--- src/rtl/ret_pred_ctrl_pkg.sv ---
// Shared types and constants for the return-address prediction controller.
package ret_pred_ctrl_pkg;

  localparam int ADDR_WIDTH = 32;

  localparam logic [6:0] OPC_JAL  = 7'b1101111;
  localparam logic [6:0] OPC_JALR = 7'b1100111;
  localparam logic [4:0] LINK_X1  = 5'd1;
  localparam logic [4:0] LINK_X5  = 5'd5;

  typedef enum logic {
    ST_IDLE = 1'b0,
    ST_CORO = 1'b1
  } state_e;

  typedef enum logic [1:0] {
    CLS_NONE,
    CLS_PUSH,
    CLS_POP,
    CLS_CORO
  } cls_e;

  typedef struct packed {
    logic                  pred;
    logic [ADDR_WIDTH-1:0] target;
  } pend_t;

  function automatic logic is_link(input logic [4:0] r);
    return (r == LINK_X1) || (r == LINK_X5);
  endfunction

  // Return-stack hint decoding for JAL/JALR based on link-register usage.
  function automatic cls_e classify(input logic [6:0] opc, input logic [4:0] rd,
                                    input logic [4:0] rs1);
    cls_e c;
    c = CLS_NONE;
    if (opc == OPC_JAL) begin
      if (is_link(rd)) c = CLS_PUSH;
    end else if (opc == OPC_JALR) begin
      case ({is_link(rd), is_link(rs1)})
        2'b10:   c = CLS_PUSH;
        2'b01:   c = CLS_POP;
        2'b11:   c = (rd == rs1) ? CLS_PUSH : CLS_CORO;
        default: c = CLS_NONE;
      endcase
    end
    return c;
  endfunction

endpackage

--- src/rtl/ret_pred_ctrl_if.sv ---
// Decode / return-stack / execute signal bundle for ret_pred_ctrl.
interface ret_pred_ctrl_if import ret_pred_ctrl_pkg::*; #(
  parameter int CNT_WIDTH = 16
);

  logic                  dec_valid;
  logic [31:0]           instr_dec;
  logic [ADDR_WIDTH-1:0] pc_dec;
  logic                  stack_empty;
  logic [ADDR_WIDTH-1:0] ret_addr;
  logic                  ret_stack_wen;
  logic                  ret_stack_ren;
  logic                  dec_stall;
  logic                  pred_valid;
  logic [ADDR_WIDTH-1:0] pred_target;
  logic                  ex_ret_valid;
  logic [ADDR_WIDTH-1:0] ex_ret_target;
  logic                  flush;
  logic                  mispred;
  logic [ADDR_WIDTH-1:0] mispred_target;
  logic [CNT_WIDTH-1:0]  mispred_cnt;

  modport slave (
    input  dec_valid, instr_dec, pc_dec, stack_empty, ret_addr,
           ex_ret_valid, ex_ret_target, flush,
    output ret_stack_wen, ret_stack_ren, dec_stall, pred_valid, pred_target,
           mispred, mispred_target, mispred_cnt
  );

  modport master (
    output dec_valid, instr_dec, pc_dec, stack_empty, ret_addr,
           ex_ret_valid, ex_ret_target, flush,
    input  ret_stack_wen, ret_stack_ren, dec_stall, pred_valid, pred_target,
           mispred, mispred_target, mispred_cnt
  );

endinterface

--- src/rtl/ret_pend_fifo.sv ---
// Pending-prediction FIFO: one entry per unresolved return, clear beats enq/deq.
module ret_pend_fifo #(
  parameter int DEPTH = 4,
  parameter int WIDTH = 33
) (
  input  logic             cpu_clk,
  input  logic             cpu_rstn,
  input  logic             enq_i,
  input  logic [WIDTH-1:0] enq_data_i,
  input  logic             deq_i,
  input  logic             clr_i,
  output logic             full_o,
  output logic             empty_o,
  output logic [WIDTH-1:0] head_o
);

  localparam int PW = $clog2(DEPTH);
  localparam logic [PW-1:0] PTR_ONE  = PW'(1);
  localparam logic [PW:0]   CNT_ONE  = (PW+1)'(1);
  localparam logic [PW:0]   CNT_FULL = (PW+1)'(DEPTH);

  logic [WIDTH-1:0] mem_q [DEPTH];
  logic [PW-1:0]    rd_ptr_q, wr_ptr_q;
  logic [PW:0]      count_q;
  logic             do_enq, do_deq;

  assign full_o  = (count_q == CNT_FULL);
  assign empty_o = (count_q == '0);
  assign head_o  = mem_q[rd_ptr_q];

  assign do_enq = enq_i && !clr_i && !full_o;
  assign do_deq = deq_i && !clr_i && !empty_o;

  always_ff @(posedge cpu_clk or negedge cpu_rstn) begin
    if (!cpu_rstn) begin
      rd_ptr_q <= '0;
      wr_ptr_q <= '0;
      count_q  <= '0;
    end else if (clr_i) begin
      rd_ptr_q <= '0;
      wr_ptr_q <= '0;
      count_q  <= '0;
    end else begin
      if (do_enq) wr_ptr_q <= wr_ptr_q + PTR_ONE;
      if (do_deq) rd_ptr_q <= rd_ptr_q + PTR_ONE;
      case ({do_enq, do_deq})
        2'b10:   count_q <= count_q + CNT_ONE;
        2'b01:   count_q <= count_q - CNT_ONE;
        default: count_q <= count_q;
      endcase
    end
  end

  // Storage needs no reset: entries are only read while count_q is non-zero.
  always_ff @(posedge cpu_clk) begin
    if (do_enq) mem_q[wr_ptr_q] <= enq_data_i;
  end

endmodule

--- src/rtl/ret_pred_ctrl.sv ---
// Return-address prediction controller: classifies JAL/JALR, drives return-stack
// strobes, predicts return targets and reports mispredictions from execute.
//
//   state   | meaning
//   --------+-------------------------------------------------------------
//   ST_IDLE | classify decode; push / pop / start coroutine
//   ST_CORO | coroutine second half: push the held pc_dec, then back to IDLE
module ret_pred_ctrl import ret_pred_ctrl_pkg::*; #(
  parameter int pend_depth = 4,
  parameter int cnt_width  = 16
) (
  input logic            cpu_clk,
  input logic            cpu_rstn,
  ret_pred_ctrl_if.slave bus
);

  state_e                state_q, state_d;
  cls_e                  cls;
  logic                  ret_cls;
  logic                  fifo_full, fifo_empty;
  logic                  enq, deq, clr;
  pend_t                 enq_data, head;
  logic                  wen, ren, pv, stall;
  logic [ADDR_WIDTH-1:0] pt;
  logic                  mispred_d, mispred_q;
  logic [ADDR_WIDTH-1:0] mtgt_d, mtgt_q;
  logic [cnt_width-1:0]  cnt_d, cnt_q;
  logic                  unused_instr;

  assign cls = classify(bus.instr_dec[6:0], bus.instr_dec[11:7], bus.instr_dec[19:15]);
  assign unused_instr = ^{bus.instr_dec[31:20], bus.instr_dec[14:12]};
  assign ret_cls = bus.dec_valid && (state_q == ST_IDLE) &&
                   ((cls == CLS_POP) || (cls == CLS_CORO));

  always_ff @(posedge cpu_clk or negedge cpu_rstn) begin
    if (!cpu_rstn) state_q <= ST_IDLE;
    else           state_q <= state_d;
  end

  always_comb begin
    state_d = state_q;
    case (state_q)
      ST_IDLE: if (enq && (cls == CLS_CORO)) state_d = ST_CORO;
      ST_CORO: state_d = ST_IDLE;
      default: state_d = ST_IDLE;
    endcase
  end

  // A coroutine stalls decode in its first cycle so pc_dec is still held
  // when the push happens in ST_CORO.
  always_comb begin
    wen      = 1'b0;
    ren      = 1'b0;
    pv       = 1'b0;
    pt       = '0;
    stall    = 1'b0;
    enq      = 1'b0;
    enq_data = '0;
    if (bus.dec_valid) begin
      case (state_q)
        ST_IDLE: begin
          if (ret_cls && fifo_full) begin
            stall = 1'b1;
          end else begin
            if (cls == CLS_CORO) stall = 1'b1;
            if (!bus.flush) begin
              case (cls)
                CLS_PUSH: wen = 1'b1;
                CLS_POP, CLS_CORO: begin
                  enq           = 1'b1;
                  enq_data.pred = !bus.stack_empty;
                  if (!bus.stack_empty) begin
                    ren             = 1'b1;
                    pv              = 1'b1;
                    pt              = bus.ret_addr;
                    enq_data.target = bus.ret_addr;
                  end
                end
                default: ;
              endcase
            end
          end
        end
        ST_CORO: wen = !bus.flush;
        default: ;
      endcase
    end
  end

  assign bus.ret_stack_wen = wen;
  assign bus.ret_stack_ren = ren;
  assign bus.pred_valid    = pv;
  assign bus.pred_target   = pt;
  assign bus.dec_stall     = stall;

  // A mispredict flushes younger predictions; the FIFO lets clr win over enq.
  assign mispred_d = bus.ex_ret_valid && !bus.flush &&
                     (fifo_empty || !head.pred || (head.target != bus.ex_ret_target));
  assign deq = bus.ex_ret_valid && !bus.flush && !fifo_empty;
  assign clr = bus.flush || mispred_d;

  ret_pend_fifo #(
    .DEPTH (pend_depth),
    .WIDTH ($bits(pend_t))
  ) u_pend_fifo (
    .cpu_clk    (cpu_clk),
    .cpu_rstn   (cpu_rstn),
    .enq_i      (enq),
    .enq_data_i (enq_data),
    .deq_i      (deq),
    .clr_i      (clr),
    .full_o     (fifo_full),
    .empty_o    (fifo_empty),
    .head_o     (head)
  );

  always_comb begin
    mtgt_d = mtgt_q;
    cnt_d  = cnt_q;
    if (mispred_d) begin
      mtgt_d = bus.ex_ret_target;
      if (cnt_q != '1) cnt_d = cnt_q + 1'b1;
    end
  end

  always_ff @(posedge cpu_clk or negedge cpu_rstn) begin
    if (!cpu_rstn) begin
      mispred_q <= 1'b0;
      mtgt_q    <= '0;
      cnt_q     <= '0;
    end else begin
      mispred_q <= mispred_d;
      mtgt_q    <= mtgt_d;
      cnt_q     <= cnt_d;
    end
  end

  assign bus.mispred        = mispred_q;
  assign bus.mispred_target = mtgt_q;
  assign bus.mispred_cnt    = cnt_q;

endmodule

--- src/flat_wrapper.sv ---
// flat-port wrapper written by rule: the top's interface ports become plain ports
module ret_pred_ctrl_flat import ret_pred_ctrl_pkg::*;
#(
  parameter int pend_depth = 4,
  parameter int cnt_width  = 16
)
  (cpu_clk, cpu_rstn, bus_dec_valid, bus_instr_dec, bus_pc_dec, bus_stack_empty, bus_ret_addr, bus_ex_ret_valid, bus_ex_ret_target, bus_flush, bus_ret_stack_wen, bus_ret_stack_ren, bus_dec_stall, bus_pred_valid, bus_pred_target, bus_mispred, bus_mispred_target, bus_mispred_cnt);
  ret_pred_ctrl_if #(.CNT_WIDTH((16))) bus_i ();
  input logic cpu_clk;
  input logic cpu_rstn;
  input wire logic [$bits(bus_i.dec_valid)-1:0] bus_dec_valid;
  input wire logic [$bits(bus_i.instr_dec)-1:0] bus_instr_dec;
  input wire logic [$bits(bus_i.pc_dec)-1:0] bus_pc_dec;
  input wire logic [$bits(bus_i.stack_empty)-1:0] bus_stack_empty;
  input wire logic [$bits(bus_i.ret_addr)-1:0] bus_ret_addr;
  input wire logic [$bits(bus_i.ex_ret_valid)-1:0] bus_ex_ret_valid;
  input wire logic [$bits(bus_i.ex_ret_target)-1:0] bus_ex_ret_target;
  input wire logic [$bits(bus_i.flush)-1:0] bus_flush;
  output wire logic [$bits(bus_i.ret_stack_wen)-1:0] bus_ret_stack_wen;
  output wire logic [$bits(bus_i.ret_stack_ren)-1:0] bus_ret_stack_ren;
  output wire logic [$bits(bus_i.dec_stall)-1:0] bus_dec_stall;
  output wire logic [$bits(bus_i.pred_valid)-1:0] bus_pred_valid;
  output wire logic [$bits(bus_i.pred_target)-1:0] bus_pred_target;
  output wire logic [$bits(bus_i.mispred)-1:0] bus_mispred;
  output wire logic [$bits(bus_i.mispred_target)-1:0] bus_mispred_target;
  output wire logic [$bits(bus_i.mispred_cnt)-1:0] bus_mispred_cnt;
  assign bus_i.dec_valid = bus_dec_valid;
  assign bus_i.instr_dec = bus_instr_dec;
  assign bus_i.pc_dec = bus_pc_dec;
  assign bus_i.stack_empty = bus_stack_empty;
  assign bus_i.ret_addr = bus_ret_addr;
  assign bus_i.ex_ret_valid = bus_ex_ret_valid;
  assign bus_i.ex_ret_target = bus_ex_ret_target;
  assign bus_i.flush = bus_flush;
  assign bus_ret_stack_wen = bus_i.ret_stack_wen;
  assign bus_ret_stack_ren = bus_i.ret_stack_ren;
  assign bus_dec_stall = bus_i.dec_stall;
  assign bus_pred_valid = bus_i.pred_valid;
  assign bus_pred_target = bus_i.pred_target;
  assign bus_mispred = bus_i.mispred;
  assign bus_mispred_target = bus_i.mispred_target;
  assign bus_mispred_cnt = bus_i.mispred_cnt;
  ret_pred_ctrl #(.pend_depth(pend_depth), .cnt_width(cnt_width)) u_core (.cpu_clk(cpu_clk), .cpu_rstn(cpu_rstn), .bus(bus_i));
endmodule
--- config.mk ---
export PLATFORM = asap7
export DESIGN_NAME = ret_pred_ctrl_flat
export DESIGN_NICKNAME = d
export VERILOG_FILES = /design/src/rtl/ret_pred_ctrl_pkg.sv /design/src/rtl/ret_pred_ctrl_if.sv /design/src/rtl/ret_pend_fifo.sv /design/src/rtl/ret_pred_ctrl.sv /design/src/flat_wrapper.sv
export SDC_FILE = /design/constraint.sdc
export NUM_CORES = 1
export LEC_CHECK = 0
export BUFFER_PORTS_ARGS = -buffer_cell BUFx4_ASAP7_75t_R
export CAP_MARGIN = 0
export CORE_ASPECT_RATIO = 1.2
export CORE_MARGIN = 1
export CORE_UTILIZATION = 50
export CORNER = TC
export CTS_CLUSTER_SIZE = 30
export DETAILED_ROUTE_END_ITERATION = 8
export GPL_TIMING_DRIVEN = 0
export PLACE_DENSITY = 0.75
export SLEW_MARGIN = 10
export SYNTH_ARGS = -nofsm -noshare
export SYNTH_HDL_FRONTEND = slang
export SYNTH_SLANG_ARGS = --single-unit
--- constraint.sdc ---
# times in ps, capacitances in fF
create_clock -name cpu_clk -period 630 [get_ports cpu_clk]
set_clock_uncertainty 10 [all_clocks]
set_input_delay 126 -clock cpu_clk [delete_from_list [all_inputs] [get_ports cpu_clk]]
set_output_delay 126 -clock cpu_clk [all_outputs]
set_load 1 [all_outputs]
Word-level counts from Yosys, hierarchy flattened --
Memories as Yosys holds them, arrays and structs flattened. Index checks and enable logic that the tools add are counted.
Word-level totals: memories kept 1, memory bits (writable) 132, register bits 57
Cells by class: equal/unequal tests 18, bitwise operators 1, multiplexer cells 46, reduce and logical (&&, ||, !) cells 29, $add $sub $neg 5
Memories:
- u_core.u_pend_fifo.mem_q | depth 4, bits a word 33, read ports 1, clocked after memory_dff 0, wr ports 1, line ret_pend_fifo.sv:22 | logic [WIDTH-1:0] mem_q [DEPTH];
Operator list (number):
- 2-to-1 mux 32 bit | 6
- 2-to-1 mux 33 bit | 5
- != test 32 bit | 1
- 2-to-1 mux 1 bit | 23
- adder 16 x 1 -> 16 bit (second input constant) | 1
- != test 16 bit (second input constant) | 1
- equality test 7 bit (second input constant) | 2
- 2-to-1 mux 2 bit | 7
- logical AND 1 bit | 11
- equality test 2 bit (second input constant) | 5
- equality test 5 x 1 -> 1 bit (second input constant) | 2
- equality test 5 x 3 -> 1 bit (second input constant) | 2
- equality test 2 x 1 -> 1 bit (second input constant) | 3
- logical NOT 1 bit | 6
- logical OR 1 bit | 6
- one-hot mux 2 bit (3 select lines) | 1
- one-hot mux 3 bit (2 select lines) | 1
- equality test 5 bit | 1
- adder 2 x 1 -> 2 bit (second input constant) | 2
- one-hot mux 1 bit (2 select lines) | 2
- nonzero test 2 bit | 2
- adder 3 x 1 -> 3 bit (second input constant) | 1
- equality test 3 bit (second input constant) | 1
- logical NOT 3 bit | 1
- 6 further kinds | 6

Longest topological paths before layout --
Gate-level depths: netlist of the first run.
depth after elaboration 18, gate-level depth with buffers 15

Modules after synthesis --
Synthesis of the first run repeated with hierarchy kept, for this count alone.
Unflattened totals: cells, all modules 1157, area, all modules 147.171 um^2
By module, submodules not included:
- ret_pend_fifo | instances 1, area an instance 97.788 um^2, seq. area each 41.145 um^2, cells an instance 775
- ret_pred_ctrl | instances 1, area an instance 49.382 um^2, seq. area each 18.954 um^2, cells an instance 382

Worst setup path after synthesis of the first run --
No wires, ideal clock.
kind input to output, from in bus_instr_dec[7], to out bus_pred_target[22], path slack 158.7 ps, required time 494.0 ps, cell stages on the path 8, arrival 335.3 ps, cells stage by stage INVx1 OR4x1 OR2x2 AND3x1 NAND2x1 NOR2x1 BUFx2 AND2x2
On the way: word-level cells in the longest chain between the ends 13, elaborated cells on any way between the ends 23, those cells by class eq/ne: 8; mux: 10; reduce/logical: 5
Ends and longest elaborated chain:
- start: declaration | line flat_wrapper.sv:12 | input wire logic [$bits(bus_i.instr_dec)-1:0] bus_instr_dec;
- equality test 5 x 1 -> 1 bit / equality test 5 x 3 -> 1 bit (equally long branches) | line ret_pred_ctrl_pkg.sv:29 | return (r == LINK_X1) || (r == LINK_X5);
- logical OR 1 bit | line ret_pred_ctrl_pkg.sv:29
- equality test 2 bit / equality test 2 x 1 -> 1 bit (equally long branches) | line ret_pred_ctrl_pkg.sv:40 | case ({is_link(rd), is_link(rs1)})
- one-hot mux 2 bit (3 select lines) | line ret_pred_ctrl_pkg.sv:40
- 2-to-1 mux 2 bit | line ret_pred_ctrl_pkg.sv:39 | end else if (opc == OPC_JALR) begin
- 2-to-1 mux 2 bit * | line ret_pred_ctrl_pkg.sv:37 | if (opc == OPC_JAL) begin
- equality test 2 bit | line ret_pred_ctrl.sv:33, ret_pred_ctrl.sv:67
- OR reduction 2 bit / logical OR 1 bit (equally long branches) | line ret_pred_ctrl.sv:67, ret_pred_ctrl.sv:33
- 2-to-1 mux 32 bit / logical AND 1 bit (equally long branches) | line ret_pred_ctrl.sv:67, ret_pred_ctrl.sv:32
- 2-to-1 mux 32 bit / logical AND 1 bit (equally long branches) | line ret_pred_ctrl.sv:66, ret_pred_ctrl.sv:62
- 2-to-1 mux 32 bit * | line ret_pred_ctrl.sv:62 | if (ret_cls && fifo_full) begin
- 2-to-1 mux 32 bit * | line ret_pred_ctrl.sv:60 | case (state_q)
- 2-to-1 mux 32 bit * | line ret_pred_ctrl.sv:59 | if (bus.dec_valid) begin
- end: declaration | line flat_wrapper.sv:23 | output wire logic [$bits(bus_i.pred_target)-1:0] bus_pred_target;
Every way passes the cells marked *; elsewhere a longest branch is shown, timed or not.

Worst setup path in the final report of the first run --
from reg u_core.u_pend_fifo.rd_ptr_q[1], to mem u_core.u_pend_fifo.mem_q[1][32]
On the way: word-level cells in the longest chain between the ends 11, elaborated cells on any way between the ends 12, those cells by class eq/ne: 1; mux: 2; reduce/logical: 8; memory: 1
Ends and longest elaborated chain:
- start: declaration | line ret_pend_fifo.sv:23 | logic [PW-1:0] rd_ptr_q, wr_ptr_q;
- start signal: assignment | line ret_pend_fifo.sv:45 | if (do_deq) rd_ptr_q <= rd_ptr_q + PTR_ONE;
- memory read (4 x 33 bit) *
- branches (longest 2 deep; another with != test 32 bit)
- logical OR 1 bit * | line ret_pred_ctrl.sv:98 | (fifo_empty || !head.pred || (head.target != bus.ex_ret_target));
- logical AND 1 bit * | line ret_pred_ctrl.sv:97 | assign mispred_d = bus.ex_ret_valid && !bus.flush &&
- logical OR 1 bit * | line ret_pred_ctrl.sv:100 | assign clr = bus.flush || mispred_d;
- logical NOT 1 bit * | line ret_pend_fifo.sv:31 | assign do_enq = enq_i && !clr_i && !full_o;
- logical AND 1 bit * (2 in a row) | line ret_pend_fifo.sv:31
- 2-to-1 mux 1 bit * | line ret_pend_fifo.sv:56 | if (do_enq) mem_q[wr_ptr_q] <= enq_data_i;
- 2-to-1 mux 1 bit (implied by the code) * | line ret_pend_fifo.sv:56
- end: declaration | line ret_pend_fifo.sv:22
Mark *: on every way between the ends.

==> metrics.yaml, run 1 <==
timing:
  hold_viol_final: 0
  min_period_ps: 596
  drv_slew: 0
  max-slew-margin-rel_pct: 48.1
  worstMarginPinSlew_ps: 166
  fin_tns_setup_ps: 0
  fmax_ghz: 1.68
  finalSetupViolations: 0
  post-route-period-util_pct: 94.5
  grt_setup_unrepaired: "false"
setup_path:
  start_kind: "flop"
  slowest_delay_ps: 104
  r2r_slack_ps: 34
  cp_max_fo: 10
  path_cells: "INVx2 -> BUFx2 -> OA211x2 -> AO21x1 -> XNOR2x2 -> AND4x1 -> AND4x1 -> AO31x2 -> AND4x1 -> BUFx6f -> BUFx3 -> OA21x2"
  required_ps: 693
  crit_top_cell: "AND4x1"
  cp-end-kind: "flop"
  critical_path_class: "flop to flop"
  crit_arrival_ps: 658
  cp_slowest_cell: "DFFASRHQNx1"
floorplanning:
  core-area_um2: 275
  fp.dieH_um: 20.3
  rows: 67
  die_area_um2: 352
  die_w_um: 17.3
  initial_core_util_pct: 50.9
  ioPinCount: 219
power_and_ir_drop:
  internal-power_uw: 548
  power.switching_uw: 191
  p_clk_share_pct: 36.3
  vdd_ir_drop_max_mv: 1.85
  p_comb_share_pct: 14.6
  switching_share_pct: 25.8
  pwr-share-seq_pct: 49.2
  power.leakage_nw: 169
  powerDensity_nw_per_um2: 4370
final_layout:
  drive_above_1_share_pct: 38.3
  fin_util_pct: 61.4
  layout_common_cells: "AO21x1 (200), BUFx4 (172), NOR2x1 (144), DFFHQNx1 (132), AND2x2 (129)"
  final_common_cell: "AO21x1"
  nets: 1452
  seq_area_um2: 60.1
  diodes: 0
  multi_input_area_um2: 69.0
  synthToLayoutAreaGrowth_pct: 20.5
  n_fill_cell: 1455
logic_synthesis:
  synthArstFlopShare_pct: 30.2
  synth.ff_latch_count: 189
  synthDistinctLibCells: 37
  synth_flop_cell: "DFFHQNx1"
  syn-instance-count: 1072
  syn-cell-area_um2: 140
  avgSynthCellArea_um2: 0.131
  synth_warnings: 1
  seq_area_frac_synth_pct: 42.8
placed_design:
  gp_congestion: 0.602
  io_buffers: 171
  place_hpwl_um: 2530
global_routing:
  first_global_vias: 9365
  track_usage_pct: 11.5
  grt_pass1_wl_um: 5020
  grt_overflow_total: 0
  grt_max_degree: 58
clock_network:
  post_cts.repair.setup_buffers: 0
  clk_latency_ps: 88
  cts_buffers: 17
  holdBufCountCts: 0
  clkTransAtPathRegs_ps: 18
  cts_buffer_depth: 2
  root_buffer: "BUFx4"
  cts_sinks: 189
  h-tree-depth: 4
  cts_resized: 0
  cts_tree: "built"
routing:
  drt_pass1_iterations: 4
  drtIter0Drc: 210
  drc: 0
  vias_per_cell: 6.88
  avgRoutedWirePerCell_um: 2.26
  drt-total-wl_um: 3310
  vias: 10069
  drtAntennaViolNets: 0
job:
  drv_cap: 0
min_path:
  hold_class: "primary input to async pin"
status:
  outcome: "finished clean"
==> synth_stat cells (all sizes together) (2+ instances only) <==
library cell | count | area (um2)
AND4 | 13 | 1.33
NOR2 | 144 | 12.6
AND3 | 11 | 0.962
OR4 | 7 | 0.714
DFFASRHQN | 57 | 21.6
OA21 | 9 | 0.919
AO21 | 201 | 17.6
AOI21 | 12 | 1.40
NOR3 | 4 | 0.642
XOR2 | 8 | 1.28
OA33 | 2 | 0.292
OAI21 | 16 | 1.87
DFFHQN | 132 | 38.5
OR2 | 13 | 1.14
OR5 | 2 | 0.233
OR3 | 13 | 1.14
AND5 | 2 | 0.408
INV | 106 | 4.69
NAND2 | 43 | 3.76
BUF | 64 | 6.44
OA211 | 44 | 5.13
XNOR2 | 35 | 5.63
AND2 | 129 | 11.3
==> area by class of cell <==
class / instances / area share (%)
multi-input combinational: 712 / 40.8
inverter: 106 / 2.78
clock inverter: 12 / 0.776
tie: 57 / 1.47
tap: 134 / 2.31
buffer: 64 / 3.81
timing repair buffer: 171 / 10.3
sequential: 189 / 35.5
clock buffer: 19 / 2.18
==> flip-flops by register name, indices dropped and copies added (netlist names) <==
signal                       flops
u_core.u_pend_fifo.mem_q       132
u_core.u_pend_fifo.count_q       3
u_core.bus.mispred_target       32
u_core.bus.mispred               1
u_core.u_pend_fifo.wr_ptr_q      2
u_core.bus.mispred_cnt          16
u_core.u_pend_fifo.rd_ptr_q      2
u_core.state_q                   1
==> logic make-up (layout without fill, tap and decap cells) <==
kind of cell              Yosys count  in the layout  synth area share, %
other                               1             57               0.0312
and+or+nand+nor                   382            382                 24.5
buffers and inverters             170            372                 7.94
AOI/OAI and AO/OA                 287            287                 19.8
DFF                               189            189                 42.8
xor gates and xnor gates           43             43                 4.93
==> final timing paths <==
kind                                                     start                               to  depth (start not counted)
worst max-delay path            u_core.u_pend_fifo.rd_ptr_q[1]  u_core.u_pend_fifo.mem_q[1][32]                         12
worst min-delay path                                  cpu_rstn     u_core.bus.mispred_target[5]                          1
worst max register to register  u_core.u_pend_fifo.rd_ptr_q[1]  u_core.u_pend_fifo.mem_q[1][32]                         12
worst min register to register      u_core.bus.mispred_cnt[10]       u_core.bus.mispred_cnt[10]                          1
max in group asynchronous                             cpu_rstn        u_core.bus.mispred_cnt[7]                          1
min in group cpu_clk                u_core.bus.mispred_cnt[10]       u_core.bus.mispred_cnt[10]                          1
==> per-stage QoR <==
stage                     std cells  hold WS [ps]  power (mW)  area, um2  worst slack [ps]
after floorplan                1128          52.3       0.428        143               159
after global placement         1433          57.1       0.482        164              51.0
after detailed placement       1433          58.1       0.483        164              55.0
after CTS                      1464          51.7       0.741        169              52.9
after global routing           1464          45.8       0.758        169              34.7
final                          1464          46.6       0.740        169              34.4
==> worst max-delay path, delay by kind of cell (launching register included) <==
family	cells	cell delay, ps
buffers and inverters	4	149
XOR/XNOR	1	32
flip-flops	1	104
AND/OR/NAND/NOR	3	129
AO/OA/AOI/OAI	4	144
==> power groups by stage <==
| stage | sequential [mW] | clock [mW] | combinational, mW |
|---|---|---|---|
| final | 0.364 | 0.268 | 0.108 |
| after global routing | 0.364 | 0.281 | 0.113 |
| after CTS | 0.364 | 0.269 | 0.109 |
| after detailed placement | 0.375 | 0 | 0.108 |
| after global placement | 0.374 | 0 | 0.108 |
| after floorplan | 0.373 | 0 | 0.0553 |
==> layer usage <==
metal  wire [um]  GRT usage (%)
M2          1200           26.3
M3          1630           23.5
M4           360           2.67
M5           120           3.38
M6             0              0
M7             0              0
No activity file was read; power rests on OpenSTA's default activity.
==> run 2, diff against run 1 <==
--- a/config.mk
+++ b/config.mk
@@ -14,8 +14,10 @@
 export CTS_CLUSTER_SIZE = 30
 export DETAILED_ROUTE_END_ITERATION = 8
 export GPL_TIMING_DRIVEN = 0
-export PLACE_DENSITY = 0.75
+export PLACE_DENSITY = 0.74
 export SLEW_MARGIN = 10
 export SYNTH_ARGS = -nofsm -noshare
 export SYNTH_HDL_FRONTEND = slang
+export SYNTH_HIERARCHICAL = 1
+export SYNTH_MINIMUM_KEEP_SIZE = 0
 export SYNTH_SLANG_ARGS = --single-unit
==> metrics.yaml, run 2 <==
final_layout:
  largest_reg_flops: 132
  synthToLayoutAreaGrowth_pct: 20.2
  multi_input_area_um2: 70.4
  seq_area_um2: 60.1
  final_area_um2: 177
  top_register: "u_core/u_pend_fifo/mem_q"
  nets: 1537
  diodes: 0
  layout_common_cells: "INVx1 (190), BUFx4 (172), DFFHQNx1 (132), AO21x1 (119), AO21x2 (80)"
  drive_above_1_share_pct: 39.1
  final_common_cell: "INVx1"
  n_fill_cell: 1602
timing:
  drv_slew: 0
  fmax_ghz: 1.64
  max-slew-margin-rel_pct: 46.0
  hold_viol_final: 0
  grt_setup_unrepaired: "false"
  worstMarginPinSlew_ps: 173
  finalSetupViolations: 0
  min_period_ps: 611
  post-route-period-util_pct: 97.0
routing:
  avgRoutedWirePerCell_um: 2.21
  drtAntennaViolNets: 0
  drt_pass1_iterations: 4
  drc: 0
  vias: 10967
  vias_per_cell: 7.06
  drtIter0Drc: 238
  drt-total-wl_um: 3430
clock_network:
  cts_buffers: 17
  cts_buffer_depth: 2
  root_buffer: "BUFx4"
  cts_sinks: 189
  h-tree-depth: 4
  cts_tree: "built"
  clkTransAtPathRegs_ps: 19
  clk_latency_ps: 89
  holdBufCountCts: 0
global_routing:
  grt_max_degree: 58
  grt_pass1_wl_um: 5240
  track_usage_pct: 11.4
  first_global_vias: 10209
  grt_overflow_total: 0
floorplanning:
  die_area_um2: 367
  die_w_um: 17.7
  fp.dieH_um: 20.8
  core-area_um2: 291
  rows: 69
  initial_core_util_pct: 50.6
  ioPinCount: 219
setup_path:
  start_kind: "flop"
  cp_max_fo: 10
  required_ps: 694
  slowest_delay_ps: 56
  crit_arrival_ps: 675
  critical_path_class: "flop to flop"
  cp_slowest_cell: "DFFASRHQNx1"
  reg2regPathDepth: 16
  path_cells: "BUFx2 -> BUFx3 -> BUFx2 -> OA211x2 -> AO21x1 -> XNOR2x2 -> AND4x1 -> AND5x1 -> AND4x2 -> AO31x2 -> NAND2x1 -> INVx2 -> AND3x2 -> BUFx3 -> AND3x1 -> AO21x1"
  cp-end-kind: "flop"
logic_synthesis:
  yosysMostFrequentCell: "INVx1"
  synth_warnings: 34
  synth_top_area_cell: "DFFHQNx1"
  avgSynthCellArea_um2: 0.127
  synth_flop_cell: "DFFHQNx1"
  synth_area_leaders: "DFFHQNx1 (26%), DFFASRHQNx1 (15%), AO21x1 (7.1%)"
  yosys.area.top_type_share_pct: 26.2
  synthArstFlopShare_pct: 30.2
  synthTopCellsByCount: "INVx1 (191), DFFHQNx1 (132), AO21x1 (119)"
  synth.ff_latch_count: 189
  syn-cell-area_um2: 147
  synthDistinctLibCells: 42
  syn-instance-count: 1157
  seq_area_frac_synth_pct: 40.8
placed_design:
  io_buffers: 171
  place_hpwl_um: 2580
  dpl_cell_area_um2: 171
  gp_congestion: 0.624
power_and_ir_drop:
  power.leakage_nw: 185
  powerDensity_nw_per_um2: 4460
  vdd_ir_drop_max_mv: 2.47
  finalPower_uw: 789
status:
  outcome: "finished clean"
job:
  drv_cap: 0
min_path:
  hold_class: "primary input to async pin"
==> run 2: changes by cell type after synthesis, sizes merged, moves of 11 or more <==
cell,change
OR4,+11
AND3,+63
AND2,-61
OR3,+39
AOI21,+24
AOI22,+13
XNOR2,-13
NOR2,-97
BUF,+12
OA21,+30
INV,+86
OAI21,-13
==> run 2: timing repair <==
| action | CTS | global route |
|---|---|---|
| endpoints found under the setup margin | 127 | 0 |
| gates resized for setup | 1 | 0 |
| setup buffers | 2 | 0 |
==> run 2: worst paths after layout <==
path                                                      from                              end  slack (ps)
worst max-delay path            u_core/u_pend_fifo/rd_ptr_q[0]  u_core/u_pend_fifo/mem_q[0][19]          19
worst min-delay path                                  cpu_rstn        u_core/bus.mispred_cnt[2]          42
worst max register to register  u_core/u_pend_fifo/rd_ptr_q[0]  u_core/u_pend_fifo/mem_q[0][19]          19
worst min register to register      u_core/bus.mispred_cnt[12]       u_core/bus.mispred_cnt[12]          52
max in group asynchronous                             cpu_rstn     u_core/bus.mispred_target[5]         507
min in group cpu_clk                u_core/bus.mispred_cnt[12]       u_core/bus.mispred_cnt[12]          52
==> run 2: logic make-up (layout without fill, tap and decap cells) <==
group                  after synthesis  in the layout  synth area share (%)
XOR/XNOR                            33             33                  3.63
AND/OR/NAND/NOR                    319            319                  19.7
AO/OA/AOI/OAI                      346            346                  24.5
buffers and inverters              268            472                  11.3
other                                2             57                0.0594
flip-flops                         189            189                  40.8
==> run 2: worst max-delay path: cells and delay by family, from the launching register on <==
kind / cells / cell delay [ps]
AOI/OAI and AO/OA: 4 / 114
xor gates and xnor gates: 1 / 32
buffers and inverters: 5 / 164
DFF: 1 / 56
and+or+nand+nor: 6 / 208
==> run 2: cell type report <==
type,instances,share of cell area (%)
multi-input cells,698,39.8
flip-flops and latches,189,34.0
repair buffers,173,9.97
inverters,192,4.76
plain buffers,75,4.57
clock buffers,21,2.58
well taps,138,2.28
tie cells,57,1.41
clock inverters,11,0.643
==> run 2: per-layer routing <==
metal	vias to the layer above	GRT usage, %	routed length [um]
M7	-	0	0
M6	2	0	0
M5	3	3.65	140
M4	136	2.89	289
M3	662	23.9	1750
M2	5911	24.8	1250
M1	4253	-	-
==> run 2: stage by stage <==
| stage | util, % | std cells | TNS [ps] | worst slack [ps] | hold WS, ps |
|---|---|---|---|---|---|
| floorplan | - | 1212 | 0 | 28.2 | 47.8 |
| global placement | 58.8 | 1521 | -2570 | -47.6 | 50.7 |
| detailed placement | 58.8 | 1521 | -2919 | -49.8 | 51.4 |
| CTS | 60.8 | 1554 | 0 | 24.5 | 50.7 |
| global route | 60.8 | 1554 | 0 | 5.27 | 38.5 |
| finish | 60.8 | 1554 | 0 | 19.0 | 42.0 |
==> run 2: power breakdown <==
group | internal (mW) | switching [mW] | leakage, nW | total (mW)
Clock | 0.161 | 0.138 | 7.99 | 0.299
Sequential | 0.357 | 0.0146 | 38.3 | 0.371
Combinational | 0.0710 | 0.0475 | 139 | 0.119
==> run 3, diff against run 2 <==
--- a/config.mk
+++ b/config.mk
@@ -5,7 +5,6 @@
 export SDC_FILE = /design/constraint.sdc
 export NUM_CORES = 1
 export LEC_CHECK = 0
-export BUFFER_PORTS_ARGS = -buffer_cell BUFx4_ASAP7_75t_R
 export CAP_MARGIN = 0
 export CORE_ASPECT_RATIO = 1.2
 export CORE_MARGIN = 1
@@ -13,8 +12,9 @@
 export CORNER = TC
 export CTS_CLUSTER_SIZE = 30
 export DETAILED_ROUTE_END_ITERATION = 8
+export DONT_BUFFER_PORTS = 1
 export GPL_TIMING_DRIVEN = 0
-export PLACE_DENSITY = 0.74
+export PLACE_DENSITY = 0.68
 export SLEW_MARGIN = 10
 export SYNTH_ARGS = -nofsm -noshare
 export SYNTH_HDL_FRONTEND = slang
==> metrics.yaml, run 3 (synthesized netlist as in run 2, its figures left out) <==
status:
  outcome: "finished clean"
placed_design:
  io_buffers: 0
  gp_congestion: 0.595
  place_hpwl_um: 2550
final_layout:
  top_register: "u_core/u_pend_fifo/mem_q"
  largest_reg_flops: 132
  layout_common_cells: "INVx1 (190), DFFHQNx1 (132), AO21x1 (119), AO21x2 (80), AND3x1 (73)"
  synthToLayoutAreaGrowth_pct: 8.98
  drive_above_1_share_pct: 30.9
  diodes: 0
  nets: 1369
  final_common_cell: "INVx1"
  fin_util_pct: 55.2
floorplanning:
  die_area_um2: 367
  die_w_um: 17.7
  rows: 69
  core-area_um2: 291
  ioPinCount: 219
  fp.dieH_um: 20.8
  initial_core_util_pct: 50.6
power_and_ir_drop:
  power.leakage_nw: 162
  powerDensity_nw_per_um2: 4880
  vdd_ir_drop_max_mv: 2.01
  finalPower_uw: 783
global_routing:
  grt_max_degree: 58
  grt_overflow_total: 0
  track_usage_pct: 11.3
  grt_pass1_wl_um: 5140
  first_global_vias: 9501
clock_network:
  cts_tree: "built"
  cts_buffer_depth: 2
  h-tree-depth: 4
  cts_sinks: 189
  clk_latency_ps: 90
  clkTransAtPathRegs_ps: 17
  cts_buffers: 17
  root_buffer: "BUFx4"
timing:
  worstMarginPinSlew_ps: 112
  hold_slack_ps: 30.2
  hold_viol_final: 0
  min_period_ps: 612
  max-slew-margin-rel_pct: 64.9
  fmax_ghz: 1.63
  post-route-period-util_pct: 97.1
  fin_tns_setup_ps: 0
  finalSetupViolations: 0
  drv_slew: 0
  grt_setup_unrepaired: "false"
setup_path:
  cp-end-kind: "flop"
  r2r_slack_ps: 18
  reg2reg_from: "u_core/u_pend_fifo/rd_ptr_q[0]"
  slowest_delay_ps: 57
  crit_arrival_ps: 675
  required_ps: 693
  critical_path_class: "flop to flop"
  path_cells: "BUFx2 -> BUFx3 -> BUFx2 -> OA211x2 -> AO21x1 -> XNOR2x2 -> AND4x1 -> AND5x1 -> AND4x2 -> AO31x2 -> NAND2x1 -> INVx2 -> AND3x2 -> BUFx3 -> AND3x1 -> AO21x1"
  cp_slowest_cell: "DFFASRHQNx1"
  start_kind: "flop"
  cp_max_fo: 10
  startpoint: "u_core/u_pend_fifo/rd_ptr_q[0]"
routing:
  vias: 10111
  drtIter0Drc: 191
  avgRoutedWirePerCell_um: 2.47
  drt_pass1_iterations: 4
  drtAntennaViolNets: 0
  drc: 0
  drt-total-wl_um: 3420
  vias_per_cell: 7.30
min_path:
  hold_class: "primary input to async pin"
job:
  drv_cap: 0
==> run 3: final timing paths <==
kind                                             endpoint  depth (start not counted)
max                        u_core/u_pend_fifo/mem_q[0][8]                         16
min                         u_core/bus.mispred_target[18]                          1
max reg2reg                u_core/u_pend_fifo/mem_q[0][8]                         16
min reg2reg                    u_core/bus.mispred_cnt[14]                          1
max in group asynchronous   u_core/bus.mispred_target[11]                          1
min in group cpu_clk         u_core/bus.mispred_target[4]                          1
==> run 3: metal layers <==
layer  wire length [um]  vias to the layer above  global-route usage, %
M2                 1250                     5472                   24.7
M4                  328                      119                   3.84
M7                    0                        -                      0
M5                  128                        0                   2.97
M1                    -                     3918                      -
M3                 1710                      602                   23.4
M6                    0                        0                      0
==> run 3: metrics by stage <==
| step | setup slack, ps | std cells | area (um2) |
|---|---|---|---|
| 2_1_floorplan | 28.2 | 1212 | 150 |
| 3_3_place_gp | -58.2 | 1350 | 154 |
| 3_5_place_dp | -58.1 | 1350 | 154 |
| 4_1_cts | 24.0 | 1383 | 160 |
| 5_1_grt | 4.49 | 1386 | 160 |
| 6_report | 18.2 | 1386 | 160 |
==> run 3: report_power, final <==
group / switching, mW / internal [mW] / leakage (nW) / total, mW
clock network: 0.132 / 0.206 / 9.60 / 0.339
registers: 0.0148 / 0.357 / 38.3 / 0.372
logic: 0.0382 / 0.0341 / 114 / 0.0725
total: 0.185 / 0.597 / 162 / 0.783
==> run 3: timing repair <==
item,CTS,global route
setup endpoints to repair,130,0
hold buffers,0,3
endpoints found under the hold margin,0,22
gates resized for setup,1,0
setup buffers,2,0
==> run 3: worst max-delay path: cells and delay by family, from the launching register on <==
family,cells,cell delay [ps]
compound gates,4,113
xor+xnor,1,30
buf+inv,5,168
flops,1,57
simple gates,6,208
==> run 3: layout make-up <==
type                       count  area [um2]
clock inverter                 5       0.350
sequential                   189        60.1
clock buffer                  27        6.09
tie                           57        2.49
fill                        1605         130
buffer                        75        8.08
multi-input combinational    698        70.4
timing repair buffer           5       0.394
tap                          138        4.02
inverter                     192        8.43
